--- src/rtl/approx_mult_err_eval_pkg.sv ---
// Shared types and width helpers for the approximate-multiplier error evaluator.
package approx_mult_err_eval_pkg;

  typedef enum logic [1:0] {
    IDLE  = 2'd0,
    SWEEP = 2'd1,
    DRAIN = 2'd2,
    DONE  = 2'd3
  } state_e;

  function automatic int prod_w(input int n);
    return 2 * n;
  endfunction

  function automatic int cnt_w(input int n);
    return 2 * n + 1;
  endfunction

  function automatic int sum_w(input int n);
    return 4 * n;
  endfunction

  function automatic int bias_w(input int n);
    return 4 * n + 1;
  endfunction

endpackage

--- src/rtl/approx_mult_err_eval_err_accum.sv ---
// Error metric datapath: stage 2 forms the signed error, stage 3 accumulates it.
module err_accum
  import approx_mult_err_eval_pkg::*;
#(
  parameter int N = 4
) (
  input  logic                clk,
  input  logic                rst,
  input  logic                clr_i,
  input  logic                flush_i,
  input  logic                vld_i,
  input  logic [2*N-1:0]      prod_i,
  input  logic [2*N-1:0]      exact_i,
  output logic [2*N:0]        err_cnt_o,
  output logic [4*N-1:0]      sum_abs_err_o,
  output logic [2*N-1:0]      max_abs_err_o,
  output logic signed [4*N:0] bias_o
);

  localparam int PW = prod_w(N);
  localparam int CW = cnt_w(N);
  localparam int SW = sum_w(N);
  localparam int BW = bias_w(N);

  logic signed [PW:0]   diff_d, diff_q, neg_d;
  logic [PW-1:0]        abs_d, abs_q;
  logic                 nz_q, s2_vld_q;
  logic [CW-1:0]        cnt_q;
  logic [SW-1:0]        sum_q;
  logic [PW-1:0]        max_q;
  logic signed [BW-1:0] bias_q;

  // One extra bit holds the full signed range of product minus exact.
  always_comb begin
    diff_d = $signed({1'b0, prod_i}) - $signed({1'b0, exact_i});
    neg_d  = -diff_d;
    abs_d  = diff_d[PW] ? neg_d[PW-1:0] : diff_d[PW-1:0];
  end

  always_ff @(posedge clk or posedge rst) begin
    if (rst) begin
      s2_vld_q <= 1'b0;
      diff_q   <= '0;
      abs_q    <= '0;
      nz_q     <= 1'b0;
    end else begin
      s2_vld_q <= vld_i & ~flush_i & ~clr_i;
      if (vld_i) begin
        diff_q <= diff_d;
        abs_q  <= abs_d;
        nz_q   <= (diff_d != '0);
      end
    end
  end

  always_ff @(posedge clk or posedge rst) begin
    if (rst) begin
      cnt_q  <= '0;
      sum_q  <= '0;
      max_q  <= '0;
      bias_q <= '0;
    end else if (clr_i) begin
      cnt_q  <= '0;
      sum_q  <= '0;
      max_q  <= '0;
      bias_q <= '0;
    end else if (s2_vld_q && !flush_i) begin
      cnt_q  <= cnt_q + {{(CW-1){1'b0}}, nz_q};
      sum_q  <= sum_q + {{(SW-PW){1'b0}}, abs_q};
      bias_q <= bias_q + {{(BW-PW-1){diff_q[PW]}}, diff_q};
      if (abs_q > max_q) max_q <= abs_q;
    end
  end

  assign err_cnt_o     = cnt_q;
  assign sum_abs_err_o = sum_q;
  assign max_abs_err_o = max_q;
  assign bias_o        = bias_q;

endmodule

--- src/rtl/approx_mult_err_eval.sv ---
// Exhaustive sweep controller: drives every operand pair into an external
// approximate multiplier and reports error metrics against the exact product.
module approx_mult_err_eval
  import approx_mult_err_eval_pkg::*;
#(
  parameter int N = 4
) (
  input  logic                clk,
  input  logic                rst,
  input  logic                start,
  input  logic                abort,
  output logic [N-1:0]        op_a,
  output logic [N-1:0]        op_b,
  input  logic [2*N-1:0]      mult_r,
  output logic                busy,
  output logic                done,
  output logic [2*N:0]        err_cnt,
  output logic [4*N-1:0]      sum_abs_err,
  output logic [2*N-1:0]      max_abs_err,
  output logic signed [4*N:0] bias
);

  localparam int PW = prod_w(N);

  state_e        state_q, state_d;
  logic [PW-1:0] ops_q, ops_d;
  logic          drain_q, drain_d;
  logic          s1_vld_q, s1_vld_d;
  logic [PW-1:0] s1_prod_q, s1_exact_q, exact_w;
  logic          clr, flush;

  // op_a is the high half of the counter so op_b runs as the inner index.
  assign op_a    = ops_q[PW-1:N];
  assign op_b    = ops_q[N-1:0];
  assign exact_w = {{N{1'b0}}, op_a} * {{N{1'b0}}, op_b};
  assign busy    = (state_q == SWEEP) || (state_q == DRAIN);
  assign done    = (state_q == DONE);

  always_comb begin
    state_d  = state_q;
    ops_d    = ops_q;
    drain_d  = drain_q;
    s1_vld_d = 1'b0;
    clr      = 1'b0;
    flush    = 1'b0;
    case (state_q)
      IDLE, DONE: begin
        if (start) begin
          state_d = SWEEP;
          ops_d   = '0;
          clr     = 1'b1;
        end else begin
          state_d = IDLE;
        end
      end
      SWEEP: begin
        if (abort) begin
          state_d = IDLE;
          ops_d   = '0;
          flush   = 1'b1;
        end else begin
          s1_vld_d = 1'b1;
          ops_d    = ops_q + 1'b1;
          if (&ops_q) begin
            state_d = DRAIN;
            drain_d = 1'b0;
          end
        end
      end
      DRAIN: begin
        if (abort) begin
          state_d = IDLE;
          flush   = 1'b1;
        end else if (drain_q) begin
          state_d = DONE;
        end else begin
          drain_d = 1'b1;
        end
      end
      default: state_d = IDLE;
    endcase
  end

  always_ff @(posedge clk or posedge rst) begin
    if (rst) begin
      state_q    <= IDLE;
      ops_q      <= '0;
      drain_q    <= 1'b0;
      s1_vld_q   <= 1'b0;
      s1_prod_q  <= '0;
      s1_exact_q <= '0;
    end else begin
      state_q  <= state_d;
      ops_q    <= ops_d;
      drain_q  <= drain_d;
      s1_vld_q <= s1_vld_d;
      if (s1_vld_d) begin
        s1_prod_q  <= mult_r;
        s1_exact_q <= exact_w;
      end
    end
  end

  err_accum #(.N(N)) u_accum (
    .clk           (clk),
    .rst           (rst),
    .clr_i         (clr),
    .flush_i       (flush),
    .vld_i         (s1_vld_q),
    .prod_i        (s1_prod_q),
    .exact_i       (s1_exact_q),
    .err_cnt_o     (err_cnt),
    .sum_abs_err_o (sum_abs_err),
    .max_abs_err_o (max_abs_err),
    .bias_o        (bias)
  );

endmodule

--- config.mk ---
export PLATFORM = asap7
export DESIGN_NAME = approx_mult_err_eval
export DESIGN_NICKNAME = d
export VERILOG_FILES = /design/src/rtl/approx_mult_err_eval_pkg.sv /design/src/rtl/approx_mult_err_eval_err_accum.sv /design/src/rtl/approx_mult_err_eval.sv
export SDC_FILE = /design/constraint.sdc
export NUM_CORES = 1
export LEC_CHECK = 0
export BUFFER_PORTS_ARGS = -buffer_cell BUFx2_ASAP7_75t_R
export CELL_PAD_IN_SITES_DETAIL_PLACEMENT = 1
export CELL_PAD_IN_SITES_GLOBAL_PLACEMENT = 1
export CORE_MARGIN = 1
export CORE_UTILIZATION = 49
export CORNER = TC
export CTS_CLUSTER_DIAMETER = 15
export DETAILED_ROUTE_END_ITERATION = 8
export GPL_ROUTABILITY_DRIVEN = 0
export PLACE_DENSITY_LB_ADDON = 0.1
export SYNTH_ARGS = -nofsm -noshare
export SYNTH_HDL_FRONTEND = slang
export SYNTH_SLANG_ARGS = --single-unit
--- constraint.sdc ---
# times in ps, capacitances in fF
create_clock -name clk -period 610 [get_ports clk]
set_input_delay 122 -clock clk [delete_from_list [all_inputs] [get_ports clk]]
set_output_delay 122 -clock clk [all_outputs]
set_load 0.5 [all_outputs]
## Word-level counts from Yosys, hierarchy flattened

Index checks and enable logic that the tools add are counted.

- Bits in registers: 97
- Input bits: 12
- Output and inout port bits: 60
- Word-level logic and storage cells: 80

- Add/subtract/negate cells: 6
- $mul: 1
- Order comparisons: 1
- Equality and inequality tests: 9
- Multiplexer cells: 29
- Bitwise logic cells: 4
- Reductions and logical operators: 16

Operators by type and width:

| kind | count |
|---|---|
| $mux W8 | 6 |
| $mux W17 | 2 |
| $mux W16 | 2 |
| $mux W9 | 2 |
| $add A17 B17 Y17 | 1 |
| $add A16 B8 Y16 | 1 |
| $pmux W8 S2 | 1 |
| $mux W1 | 10 |
| $add A9 B1 Y9 | 1 |
| $reduce_bool A9 Y1 | 1 |
| $sub A8 B8 Y9 | 1 |
| $add A8 B1 Y8 const B | 1 |
| $gt A8 B8 Y1 | 1 |
| $mul A4 B4 Y8 | 1 |
| $mux W2 | 4 |
| $neg A8 Y8 | 1 |
| $reduce_and A8 Y1 | 1 |
| $reduce_bool A2 Y1 | 4 |
| $ne A2 B2 Y1 const B | 3 |
| $pmux W2 S3 | 1 |
| $reduce_and A2 Y1 | 3 |
| $eq A2 B2 Y1 const B | 2 |
| $reduce_and A4 Y1 | 1 |
| $reduce_or A2 Y1 | 2 |
| 11 further kinds | 13 |

## Depth between registers and ports, before layout

Gate-level depths: netlist (run 1).

- Depth after elaboration: 7
- Mapped depth: 13
- Gate-level depth less buffers: 13

## Modules after synthesis

Synthesis (run 1) repeated with hierarchy kept, for this count alone.

- Cells, all modules: 815
- Area total of the unflattened synthesis: 108.665 sq um

Modules (own cells, without submodules):

| module | instances | cells each | area an instance (sq um) | seq. area each (sq um) |
|---|---|---|---|---|
| err_accum | 1 | 594 | 79.957 | 25.777 |
| approx_mult_err_eval | 1 | 221 | 28.708 | 10.614 |

## Worst setup path before layout (run 1)

Ideal clock, no wire load.

- Path kind: reg-to-reg
- Start point: register ops_q[2]
- End point: register s1_exact_q[4]
- Library setup time: 8.4 ps
- Data arrival time: 436.8 ps
- Required time: 601.6 ps
- Slack: 164.8 ps
- Cell stages (with the launch flop): 12
- Path buffers: 2
- Clock period less this slack: 445.2 ps
- Cell sequence: DFFASRHQNx1 -> BUFx2 -> BUFx3 -> NOR2x1 -> FAx1 -> INVx1 -> FAx1 -> INVx1 -> FAx1 -> XOR2x2 -> XNOR2x2 -> OA21x2

- Word-level cells in the longest chain between the ends: 1

RTL lines:

| item | line | text |
|---|---|---|
| start: declaration | approx_mult_err_eval.sv:26 | `logic [PW-1:0] ops_q, ops_d;` |
| start signal: assignment | approx_mult_err_eval.sv:94 | `ops_q <= ops_d;` |
| $mul A4 B4 Y8 | approx_mult_err_eval.sv:35 | `assign exact_w = {{N{1'b0}}, op_a} * {{N{1'b0}}, op_b};` |
| end signal: assignment | approx_mult_err_eval.sv:99 | `s1_exact_q <= exact_w;` |
| end: declaration | approx_mult_err_eval.sv:29 | `logic [PW-1:0] s1_prod_q, s1_exact_q, exact_w;` |

Every way passes these cells.
A chain may end at the register's enable or synchronous reset.

## Final worst setup path (run 1)

- Start point: register ops_q[3]
- End point: register s1_exact_q[4]

Same word-level chain as after synthesis.

==> Implementation_results.wiki, run 1 <==
{| class="wikitable"
! Metric !! Value
|-
| CP required || 661 ps
|-
| Kind of start point of the critical path || flip-flop
|-
| Highest metal layer with signal wires || M5
|-
| Post-route antenna net violation count || 0
|-
| Reg-to-reg setup timing slack || 91 ps
|-
| Clock skew || 5.73 ps
|-
| Syn Std Cell Area || 99.3 um2
|-
| Number of resized instances in the post-cts repair step || 0
|-
| Sort of element at the end of the critical path || flip-flop
|-
| Top-level I/O count || between 70 and 80
|-
| Endpoint of the lowest-slack register-to-register path || s1_exact_q[4]
|-
| Startpoint of the most critical hold path || s1_exact_q[0]
|-
| Initial core utilization || 49.8%
|-
| Synth unique cells || 47
|-
| Maximum fanout count along the critical path || 11
|-
| Hold-fix buffers, CTS || 0
|-
| Clock tree sinks || 96
|-
| Chip width || 16.2 um
|-
| Fin nets || 897
|-
| Pin count of the biggest net entering global routing || 67
|-
| Avg Inst Size Synth || roughly 0.14 um2
|-
| CTS root buffer || BUFx4
|-
| WP data arrival || about 570 ps
|-
| Post-synth top area cell || DFFASRHQNx1
|-
| Result of the run || finished clean
|-
| Number of register bits inferred by synthesis || 96
|-
| Sequential element share of the synthesized area || 36.7%
|-
| Cell area after placement || 109 um2
|-
| Final Routed Wirelength || 2000 um
|-
| Maximum clock frequency || 1.93 GHz
|-
| Number of instances in the synthesized netlist || 732
|-
| Antenna cell count || 0
|-
| Buffers plus inverters on the worst setup path || 2
|-
| Worst path top cell family by delay || adder cells
|-
| Setup repair after global routing missed its margin || no
|-
| Setup fix buffers added after clock tree synthesis || 0
|-
| Hold-critical path endpoint || s1_exact_q[0]
|-
| Core Rows || 52
|-
| Classification of the worst setup path || flip-flop to flip-flop
|-
| Proportion of register bits with asynchronous set or reset after synthesis || 100%
|-
| Full die area || around 260 um2
|-
| Slew at the pin closest to its max-slew limit || 206 ps
|-
| Leakage power total || 83.9 nW
|-
| Vias per cell || 7.02
|-
| Reg2reg start || ops_q[3]
|-
| First-pass GRT wire length || 3300 um
|-
| TritonCTS Buffers || 9
|-
| Remaining routing DRC violations || 0
|-
| Series of cell instances along the critical path || NOR2x1 -> FAx1 -> INVx1 -> FAx1 -> INVx1 -> FAx1 -> XOR2x2 -> XNOR2x2 -> OA21x2
|-
| Worst-case reg-to-reg path depth || 9
|-
| Fraction of final layout cells with drive strength greater than 1 || 36.3%
|-
| Finished Cell Area || approximately 110 um2
|-
| Hold Path Class || flip-flop to flip-flop
|-
| Total number of H-tree levels || 3
|-
| Number of global-route vias before repair || 6748
|-
| DIE HEIGHT || 16.2 um
|-
| Slowest cell on the critical path || DFFASRHQNx1
|-
| Vias after detailed routing || 6916
|-
| Share of the clock period used by the worst path || between 80% and 90%
|-
| Total Power Consumption || approximately 1.1 mW
|-
| Primary flip-flop cell chosen by synthesis mapping || DFFASRHQNx1
|-
| Final-layout worst hold slack || 63.2 ps
|-
| Area growth from synthesis to layout || 11.6%
|-
| Most frequent cells in the layout || INVx1, DFFASRHQNx1, TIEHIx1, BUFx2, XNOR2x2
|-
| Max-slew violation total from the final report || 0
|-
| Final TNS setup || 0 ps
|-
| Core region area || 199 um2
|-
| Number of buffers on the longest clock path || 2
|-
| Layout Cells excl Fill || 985
|-
| Detail-routed net length per standard cell || ~2.0 um
|-
| Quantity of I/O buffers inserted on ports || 71
|-
| Clock slew at the register clock pins of the worst setup and hold paths || 32 ps
|-
| M2 wire length || 785 um
|-
| Pwr Density || a little under 10000 mW/mm2
|-
| Worst-Skew Late Latency || about 68 ps
|-
| Yosys warnings || 1
|-
| Amount of wire on M4 after detailed routing || 125 um
|-
| Most used cell along the critical path || FAx1
|-
| Overflow left after global routing || 0
|-
| Iteration count of the initial detailed-routing pass || 4
|-
| HPWL after detailed placement || 1520 um
|-
| Slew headroom || between 30% and 40%
|-
| Clock period minus worst slack || ~520 ps
|-
| Clock tree from TritonCTS || built
|-
| Final number of hold-violating endpoints || 0
|-
| Most common cell after layout, fill and taps aside || INVx1
|-
| Hold path cells || 1
|-
| Maximum Capacitance Violations || 0
|-
| Amount of wire on M3 after detailed routing || 1050 um
|-
| Share of the synthesized area in the top cell type || 36.7%
|-
| Synth top area cells || DFFASRHQNx1, XNOR2x2, INVx1
|-
| Total routing resource utilization after global routing || 9.48%
|-
| Max incr delay on CP || 99 ps
|-
| Count of endpoints failing setup in the final report || 0
|-
| Cell total after placement || 969
|-
| Peak ir drop on the vdd network || 2.57 mV
|-
| Violation count after the first detailed-routing iteration || 158
|}
-- metal layers --
metal / vias up / track usage (%)
M7: - / 0
M6: 0 / 0
M5: 0 / 2.37
M4: 43 / 1.60
M3: 287 / 20.3
M2: 3967 / 21.7
M1: 2619 / -
-- kinds of logic after synthesis --
group	count (synthesis)	synth area share, %
compound gates	167	19.2
xor+xnor	62	10.1
fa+ha+maj	29	4.49
buf+inv	144	7.87
flops	96	36.7
other cells	1	0.0441
simple gates	233	21.6
-- synthesized netlist by cell type, types with 9 or more instances --
cell type / n
XNOR2x2: 45
DFFASRHQNx1: 96
AO21x1: 41
NOR2x1: 25
XOR2x2: 9
OA21x2: 35
OA211x2: 16
OR2x2: 37
AND3x1: 29
OR3x1: 30
BUFx2: 30
OR4x1: 15
FAx1: 9
INVx1: 101
MAJx2: 20
AND2x2: 40
OAI21x1: 22
NAND2x1: 34
AO32x1: 12
-- worst max path at each step --
| stage | endpoint | cells past startpoint | slack [ps] | startpoint |
|---|---|---|---|---|
| after floorplan | s1_exact_q[4] | 11 | 165 | ops_q[2] |
| after global placement | s1_exact_q[4] | 9 | 118 | ops_q[3] |
| after detailed placement | s1_exact_q[4] | 9 | 100 | ops_q[3] |
| after CTS | s1_exact_q[4] | 9 | 92 | ops_q[3] |
| after global routing | s1_exact_q[4] | 9 | 63 | ops_q[3] |
| final | s1_exact_q[4] | 9 | 91 | ops_q[3] |
-- area by class of cell --
class	count	area (um2)
tie cells	96	4.20
multi-input cells	491	55.0
well taps	104	3.03
fillers	1437	88.6
clock buffers	9	0.919
flip-flops and latches	96	36.4
inverters	105	4.69
repair buffers	77	5.70
clock inverters	7	0.875
-- sequential cells by signal, indices dropped and copies added, names as in the netlist, 2 cells and up --
register and cells:
u_accum.max_abs_err_o 8, u_accum.diff_q 8, u_accum.bias_o 17, u_accum.err_cnt_o 9, state_q 2, u_accum.sum_abs_err_o 16, u_accum.abs_q 8, s1_prod_q 8
s1_exact_q 8, ops_q 8
-- stage by stage --
stage                     setup slack (ps)  util, %
after floorplan                        165        -
after global placement                 118     54.7
after detailed placement               100     54.7
after CTS                             92.2     55.6
after global routing                  63.5     55.6
final                                 91.3     55.6
-- report_power, final --
group | switching, mW | leakage, nW | internal (mW)
clock | 0.0712 | 1.88 | 0.0333
sequential | 0.0992 | 15.0 | 0.238
combinational | 0.296 | 67.1 | 0.343
total | 0.467 | 83.9 | 0.614
-- worst register-to-register path: cells and delay by family, from the launching register on --
kind            cells  stage delay (ps)
buf+inv             2               45
xor+xnor            2               67
flops               1               99
fa+ha+maj           3              235
simple gates        1               36
compound gates      1               20
Note: power is estimated with default switching activity, not from simulation.
==> inputs of run 2 (changes only) <==
CORE_UTILIZATION = 38   (was 49)
==> run 2 against run 1 <==
  * Critical path depth stayed put
  * Flip-flop and latch count stayed put
  * Cell area is 0.49% higher
  * Clock skew is 0.051 ps lower
  * Via count is 0.12% higher
  * First-iteration DRC count is 61% higher
  * Combinational power hardly changed
  * Sequential share of layout area is 0.16 points lower
  * Worst hold slack better by 0.30 ps
  * Largest cell class unchanged
  * Largest power group unchanged
==> Implementation_results.wiki, run 2 (same netlist as run 1, synthesis figures left out) <==
{| class="wikitable"
! Metric !! Value
|-
| Total number of H-tree levels || 3 (unchanged)
|-
| Slew headroom || 21.7% (was 35.6%)
|-
| Final setup slack of the worst path || 87.6 ps (was 91.3 ps)
|-
| Top-level I/O count || 72 (unchanged)
|-
| Cell total after placement || 982 (was 969)
|-
| Maximum fanout count along the critical path || 13 (was 11)
|-
| Worst-Skew Late Latency || 68 ps (about the same)
|-
| Total Power Consumption || 1.09 mW (was 1.08 mW)
|-
| Clock tree from TritonCTS || built (unchanged)
|-
| Detail-routed net length per standard cell || 2.09 um (was 2.03 um)
|-
| Final number of hold-violating endpoints || 0 (unchanged)
|-
| Sort of element at the end of the critical path || flip-flop (unchanged)
|-
| Kind of start point of the critical path || flip-flop (unchanged)
|-
| CTS root buffer || BUFx4 (unchanged)
|-
| Number of global-route vias before repair || 6788 (was 6748)
|-
| Result of the run || finished clean (unchanged)
|-
| Vias per cell || 6.94 (was 7.02)
|-
| Most frequent cells in the layout || INVx1, DFFASRHQNx1, TIEHIx1, BUFx2, XNOR2x2 (unchanged)
|-
| Core Rows || 59 (was 52)
|-
| First-pass GRT wire length || 3370 um (was 3300 um)
|-
| Util after Layout || 43.4% (was 55.6%)
|-
| Clock period minus worst slack || 522 ps (was 519 ps)
|-
| Slew at the pin closest to its max-slew limit || 251 ps (was 206 ps)
|-
| Number of resized instances in the post-cts repair step || 0 (unchanged)
|-
| Quantity of I/O buffers inserted on ports || 71 (unchanged)
|-
| TritonCTS Buffers || 9 (unchanged)
|-
| Overflow left after global routing || 0 (unchanged)
|-
| Max-slew violation total from the final report || 0 (unchanged)
|-
| Hold Path Class || flip-flop to flip-flop (unchanged)
|-
| Fin nets || 896 (was 897)
|-
| Cell area after placement || 109 um2 (about the same)
|-
| Setup repair after global routing missed its margin || no (unchanged)
|-
| Clock skew || 5.68 ps (was 5.73 ps)
|-
| Clock tree sinks || 96 (unchanged)
|-
| WP data arrival || 572 ps (was 570 ps)
|-
| Peak ir drop on the vdd network || 2.95 mV (was 2.57 mV)
|-
| Hold-fix buffers, CTS || 0 (unchanged)
|-
| FILL cells || 1657 (was 1437)
|-
| Vias after detailed routing || 6924 (was 6916)
|-
| Remaining routing DRC violations || 0 (unchanged)
|-
| Reg2reg start || ops_q[1] (was ops_q[3])
|-
| Pre-CTS worst setup slack || 101 ps (was 100 ps)
|-
| Most common cell after layout, fill and taps aside || INVx1 (unchanged)
|-
| Setup fix buffers added after clock tree synthesis || 0 (unchanged)
|-
| DIE HEIGHT || 18.2 um (was 16.2 um)
|-
| CP required || 660 ps (was 661 ps)
|-
| Count of endpoints failing setup in the final report || 0 (unchanged)
|-
| Core region area || 256 um2 (was 199 um2)
|-
| Leakage power total || 84.2 nW (was 83.9 nW)
|-
| Final Routed Wirelength || 2090 um (was 2000 um)
|-
| Final-layout worst hold slack || 63.5 ps (was 63.2 ps)
|-
| Initial core utilization || 38.7% (was 49.8%)
|-
| Total routing resource utilization after global routing || 7.82% (was 9.48%)
|-
| Maximum Capacitance Violations || 0 (unchanged)
|-
| Pin count of the biggest net entering global routing || 72 (was 67)
|-
| Chip width || 18.2 um (was 16.2 um)
|-
| HPWL after detailed placement || 1560 um (was 1520 um)
|-
| Finished Cell Area || 111 um2 (about the same)
|-
| Full die area || 330 um2 (was 264 um2)
|-
| Number of buffers on the longest clock path || 2 (unchanged)
|-
| Clock slew at the register clock pins of the worst setup and hold paths || 32 ps (about the same)
|-
| Final TNS setup || 0 ps (unchanged)
|-
| Pwr Density || 9780 mW/mm2 (was 9750 mW/mm2)
|-
| Startpoint of the most critical hold path || s1_exact_q[0] (unchanged)
|-
| Classification of the worst setup path || flip-flop to flip-flop (unchanged)
|-
| CP startpoint || ops_q[1] (was ops_q[3])
|-
| Maximum clock frequency || 1.91 GHz (was 1.93 GHz)
|-
| Number of flip-flops in the largest register || 17 (unchanged)
|-
| Antenna cell count || 0 (unchanged)
|-
| Area growth from synthesis to layout || 12.2% (was 11.6%)
|-
| Share of the clock period used by the worst path || 85.6% (was 85.0%)
|-
| Iteration count of the initial detailed-routing pass || 4 (unchanged)
|-
| Violation count after the first detailed-routing iteration || 255 (was 158)
|-
| Layout Cells excl Fill || 998 (was 985)
|-
| Fraction of final layout cells with drive strength greater than 1 || 36.3% (about the same)
|-
| Post-route antenna net violation count || 0 (unchanged)
|}
run 2: power breakdown:
group	total (mW)	leakage [nW]	switching, mW	internal [mW]
Clock	0.113	2.15	0.0697	0.0435
Sequential	0.337	15.0	0.0988	0.238
Combinational	0.640	67.1	0.297	0.342
Total	1.09	84.2	0.466	0.624
run 2: layout make-up:
cell class	instances	area [um2]	share of cell area [%]
Multi-Input combinational cell	491	55.0	49.4
Sequential cell	96	36.4	32.7
Timing Repair Buffer	76	5.67	5.09
Inverter	105	4.69	4.22
Tie cell	96	4.20	3.77
Tap cell	118	3.44	3.09
Clock buffer	11	1.30	1.17
Clock inverter	5	0.656	0.589
run 2: worst paths after layout:
check                                           endpoint  slack, ps  cells past startpoint
worst max-delay path                       s1_exact_q[4]         88                      9
worst min-delay path                       s1_exact_q[0]         63                      1
worst max register to register             s1_exact_q[4]         88                      9
worst min register to register             s1_exact_q[0]         63                      1
max in group asynchronous       u_accum.max_abs_err_o[5]        388                      3
min in group asynchronous                       ops_q[5]         94                      2
run 2: routing by layer:
layer  GRT usage, %  up-vias  wire length, um
M1                -     2618                -
M2             18.1     4031              857
M3             16.6      228             1080
M4             1.79       47              111
M5             1.43        0               37
M6                0        0                0
M7                0        -                0
run 2: worst max-delay path, stage by stage (launching register included):
cell and delay [ps]:
DFFASRHQNx1 107, NOR2x2 31, FAx1 92, INVx1 23, FAx1 96, INVx1 23
FAx1 42, XOR2x2 37, XNOR2x2 29, OA21x2 20
==> inputs of run 3 (changes only) <==
REMOVE_ABC_BUFFERS = 1   (was not set)
==> run 3 against run 2 <==
  * Worst hold slack worse by 1.8 ps
  * Sequential power hardly changed
  * Die area stayed put
  * Non-clock buffer count is 3 higher
  * Maximum frequency is 1.4% higher
  * Cell count is 0.30% higher
  * Count of clock-buffer cells in the layout is 1 lower
  * Clock skew is 0.42 ps higher
  * Wire length is 2.4% higher
  * Cell area is 0.34% higher
  * First-iteration DRC count is 47% lower
==> Implementation_results.wiki, run 3 (same netlist as run 1, synthesis figures left out) <==
{| class="wikitable"
! Metric !! Value
|-
| Result of the run || finished clean (unchanged)
|-
| CTS root buffer || BUFx4 (unchanged)
|-
| Kind of start point of the critical path || flip-flop (unchanged)
|-
| Worst-case reg-to-reg path depth || 9 (unchanged)
|-
| Layout Cells excl Fill || 1001 (was 998)
|-
| Number of resized instances in the post-cts repair step || 0 (unchanged)
|-
| Hold path cells || 1 (unchanged)
|-
| Peak ir drop on the vdd network || 2.62 mV (was 2.95 mV)
|-
| Quantity of I/O buffers inserted on ports || 71 (unchanged)
|-
| Final setup slack of the worst path || 94.7 ps (was 87.6 ps)
|-
| Top-level I/O count || 72 (unchanged)
|-
| Setup fix buffers added after clock tree synthesis || 0 (unchanged)
|-
| Clock skew || 6.10 ps (was 5.68 ps)
|-
| Series of cell instances along the critical path || NOR2x2 -> FAx1 -> INVx1 -> FAx1 -> INVx1 -> FAx1 -> XOR2x2 -> XNOR2x2 -> OA21x2 (unchanged)
|-
| Maximum clock frequency || 1.94 GHz (was 1.91 GHz)
|-
| Number of global-route vias before repair || 6782 (was 6788)
|-
| Violation count after the first detailed-routing iteration || 135 (was 255)
|-
| Vias per cell || 6.99 (was 6.94)
|-
| Clock period minus worst slack || 515 ps (was 522 ps)
|-
| Max-slew violation total from the final report || 0 (unchanged)
|-
| Hold Path Class || flip-flop to flip-flop (unchanged)
|-
| CP required || 661 ps (was 660 ps)
|-
| Final number of hold-violating endpoints || 0 (unchanged)
|-
| Buffers plus inverters on the worst setup path || 2 (unchanged)
|-
| TritonCTS Buffers || 9 (unchanged)
|-
| Clock slew at the register clock pins of the worst setup and hold paths || 32 ps (about the same)
|-
| Total number of H-tree levels || 3 (unchanged)
|-
| Leakage power total || 84.5 nW (was 84.2 nW)
|-
| First-pass GRT wire length || 3420 um (was 3370 um)
|-
| Slowest cell on the critical path || DFFASRHQNx1 (unchanged)
|-
| Number of buffers on the longest clock path || 2 (unchanged)
|-
| Sort of element at the end of the critical path || flip-flop (unchanged)
|-
| Maximum Capacitance Violations || 0 (unchanged)
|-
| Remaining routing DRC violations || 0 (unchanged)
|-
| Clock tree sinks || 96 (unchanged)
|-
| Hold-fix buffers, CTS || 0 (unchanged)
|-
| Max incr delay on CP || 106 ps (was 107 ps)
|-
| Initial core utilization || 38.7% (unchanged)
|-
| Antenna cell count || 0 (unchanged)
|-
| Clock tree from TritonCTS || built (unchanged)
|-
| Area growth from synthesis to layout || 12.6% (was 12.2%)
|-
| Pre-CTS worst setup slack || 104 ps (was 101 ps)
|-
| Count of endpoints failing setup in the final report || 0 (unchanged)
|-
| Full die area || 330 um2 (unchanged)
|-
| Reg-to-reg setup timing slack || 95 ps (was 88 ps)
|-
| Setup repair after global routing missed its margin || no (unchanged)
|-
| Core region area || 256 um2 (unchanged)
|-
| Startpoint of the most critical hold path || s1_exact_q[0] (unchanged)
|-
| Core Rows || 59 (unchanged)
|-
| Slew headroom || 22.8% (was 21.7%)
|-
| Iteration count of the initial detailed-routing pass || 4 (unchanged)
|-
| Classification of the worst setup path || flip-flop to flip-flop (unchanged)
|-
| Most common cell after layout, fill and taps aside || INVx1 (unchanged)
|-
| Overflow left after global routing || 0 (unchanged)
|-
| Most frequent cells in the layout || INVx1, DFFASRHQNx1, TIEHIx1, BUFx2, XNOR2x2 (unchanged)
|-
| Pwr Density || 9790 mW/mm2 (was 9780 mW/mm2)
|-
| Vias after detailed routing || 6999 (was 6924)
|-
| Slew at the pin closest to its max-slew limit || 247 ps (was 251 ps)
|-
| Share of the clock period used by the worst path || 84.5% (was 85.6%)
|-
| Post-route antenna net violation count || 0 (unchanged)
|-
| DIE HEIGHT || 18.2 um (unchanged)
|-
| Number of flip-flops in the largest register || 17 (unchanged)
|-
| Fin nets || 899 (was 896)
|-
| Detail-routed net length per standard cell || 2.13 um (was 2.09 um)
|-
| Worst path top cell family by delay || adder cells (unchanged)
|-
| WP data arrival || 566 ps (was 572 ps)
|-
| Reg2reg start || ops_q[1] (unchanged)
|-
| Total routing resource utilization after global routing || 7.97% (was 7.82%)
|-
| Endpoint of the lowest-slack register-to-register path || s1_exact_q[4] (unchanged)
|-
| Maximum fanout count along the critical path || 13 (unchanged)
|-
| Worst-Skew Late Latency || 69 ps (was 68 ps)
|-
| HPWL after detailed placement || 1610 um (was 1560 um)
|-
| Final TNS setup || 0 ps (unchanged)
|-
| Pin count of the biggest net entering global routing || 79 (was 72)
|-
| FILL cells || 1648 (was 1657)
|-
| Chip width || 18.2 um (unchanged)
|-
| Most used cell along the critical path || FAx1 (unchanged)
|-
| Fraction of final layout cells with drive strength greater than 1 || 36.5% (was 36.3%)
|-
| Final Routed Wirelength || 2140 um (was 2090 um)
|-
| Hold-critical path endpoint || s1_exact_q[0] (unchanged)
|-
| Cell total after placement || 985 (was 982)
|}
run 3: stage by stage:
stage	instance area (um2)	hold slack [ps]	total power, mW	utilization (%)
2_1_floorplan	100	61.0	0.871	-
3_3_place_gp	110	62.8	0.981	42.8
3_5_place_dp	110	64.1	0.992	42.8
4_1_cts	112	62.7	1.10	43.6
5_1_grt	112	65.0	1.14	43.6
6_report	112	61.7	1.09	43.6
run 3: layer usage:
layer | track usage [%] | wire, um | up-vias
M7 | 0 | 0 | -
M6 | 0 | 0 | 0
M5 | 1.48 | 37 | 0
M4 | 1.70 | 120 | 43
M3 | 17.2 | 1110 | 251
M2 | 18.3 | 868 | 4085
M1 | - | - | 2620
run 3: worst max-delay path by stage:
stage | startpoint | cells past startpoint | end | slack (ps)
2_1_floorplan | ops_q[2] | 9 | s1_exact_q[4] | 125
3_3_place_gp | ops_q[1] | 9 | s1_exact_q[4] | 111
3_5_place_dp | ops_q[1] | 9 | s1_exact_q[4] | 104
4_1_cts | ops_q[1] | 9 | s1_exact_q[4] | 96
5_1_grt | ops_q[1] | 9 | s1_exact_q[4] | 70
6_report | ops_q[1] | 9 | s1_exact_q[4] | 95
run 3: cell type report:
cell class / instances / area (um2) / share of cell area (%)
Tie cell: 96 / 4.20 / 3.76
Tap cell: 118 / 3.44 / 3.08
Inverter: 105 / 4.69 / 4.20
Clock buffer: 10 / 1.09 / 0.978
Clock inverter: 6 / 1.04 / 0.926
Timing Repair Buffer: 79 / 5.88 / 5.26
Multi-Input combinational cell: 491 / 55.0 / 49.2
Sequential cell: 96 / 36.4 / 32.6
run 3: report_power, final:
part | switching, mW | total [mW] | internal [mW]
registers | 0.0990 | 0.337 | 0.238
clock network | 0.0730 | 0.112 | 0.0387
logic | 0.301 | 0.645 | 0.344
run 3: worst register-to-register path: stages, from the launching register on:
cell and delay, ps:
DFFASRHQNx1 106, NOR2x2 33, FAx1 87, INVx1 22, FAx1 97, INVx1 23
FAx1 44, XOR2x2 38, XNOR2x2 28, OA21x2 20
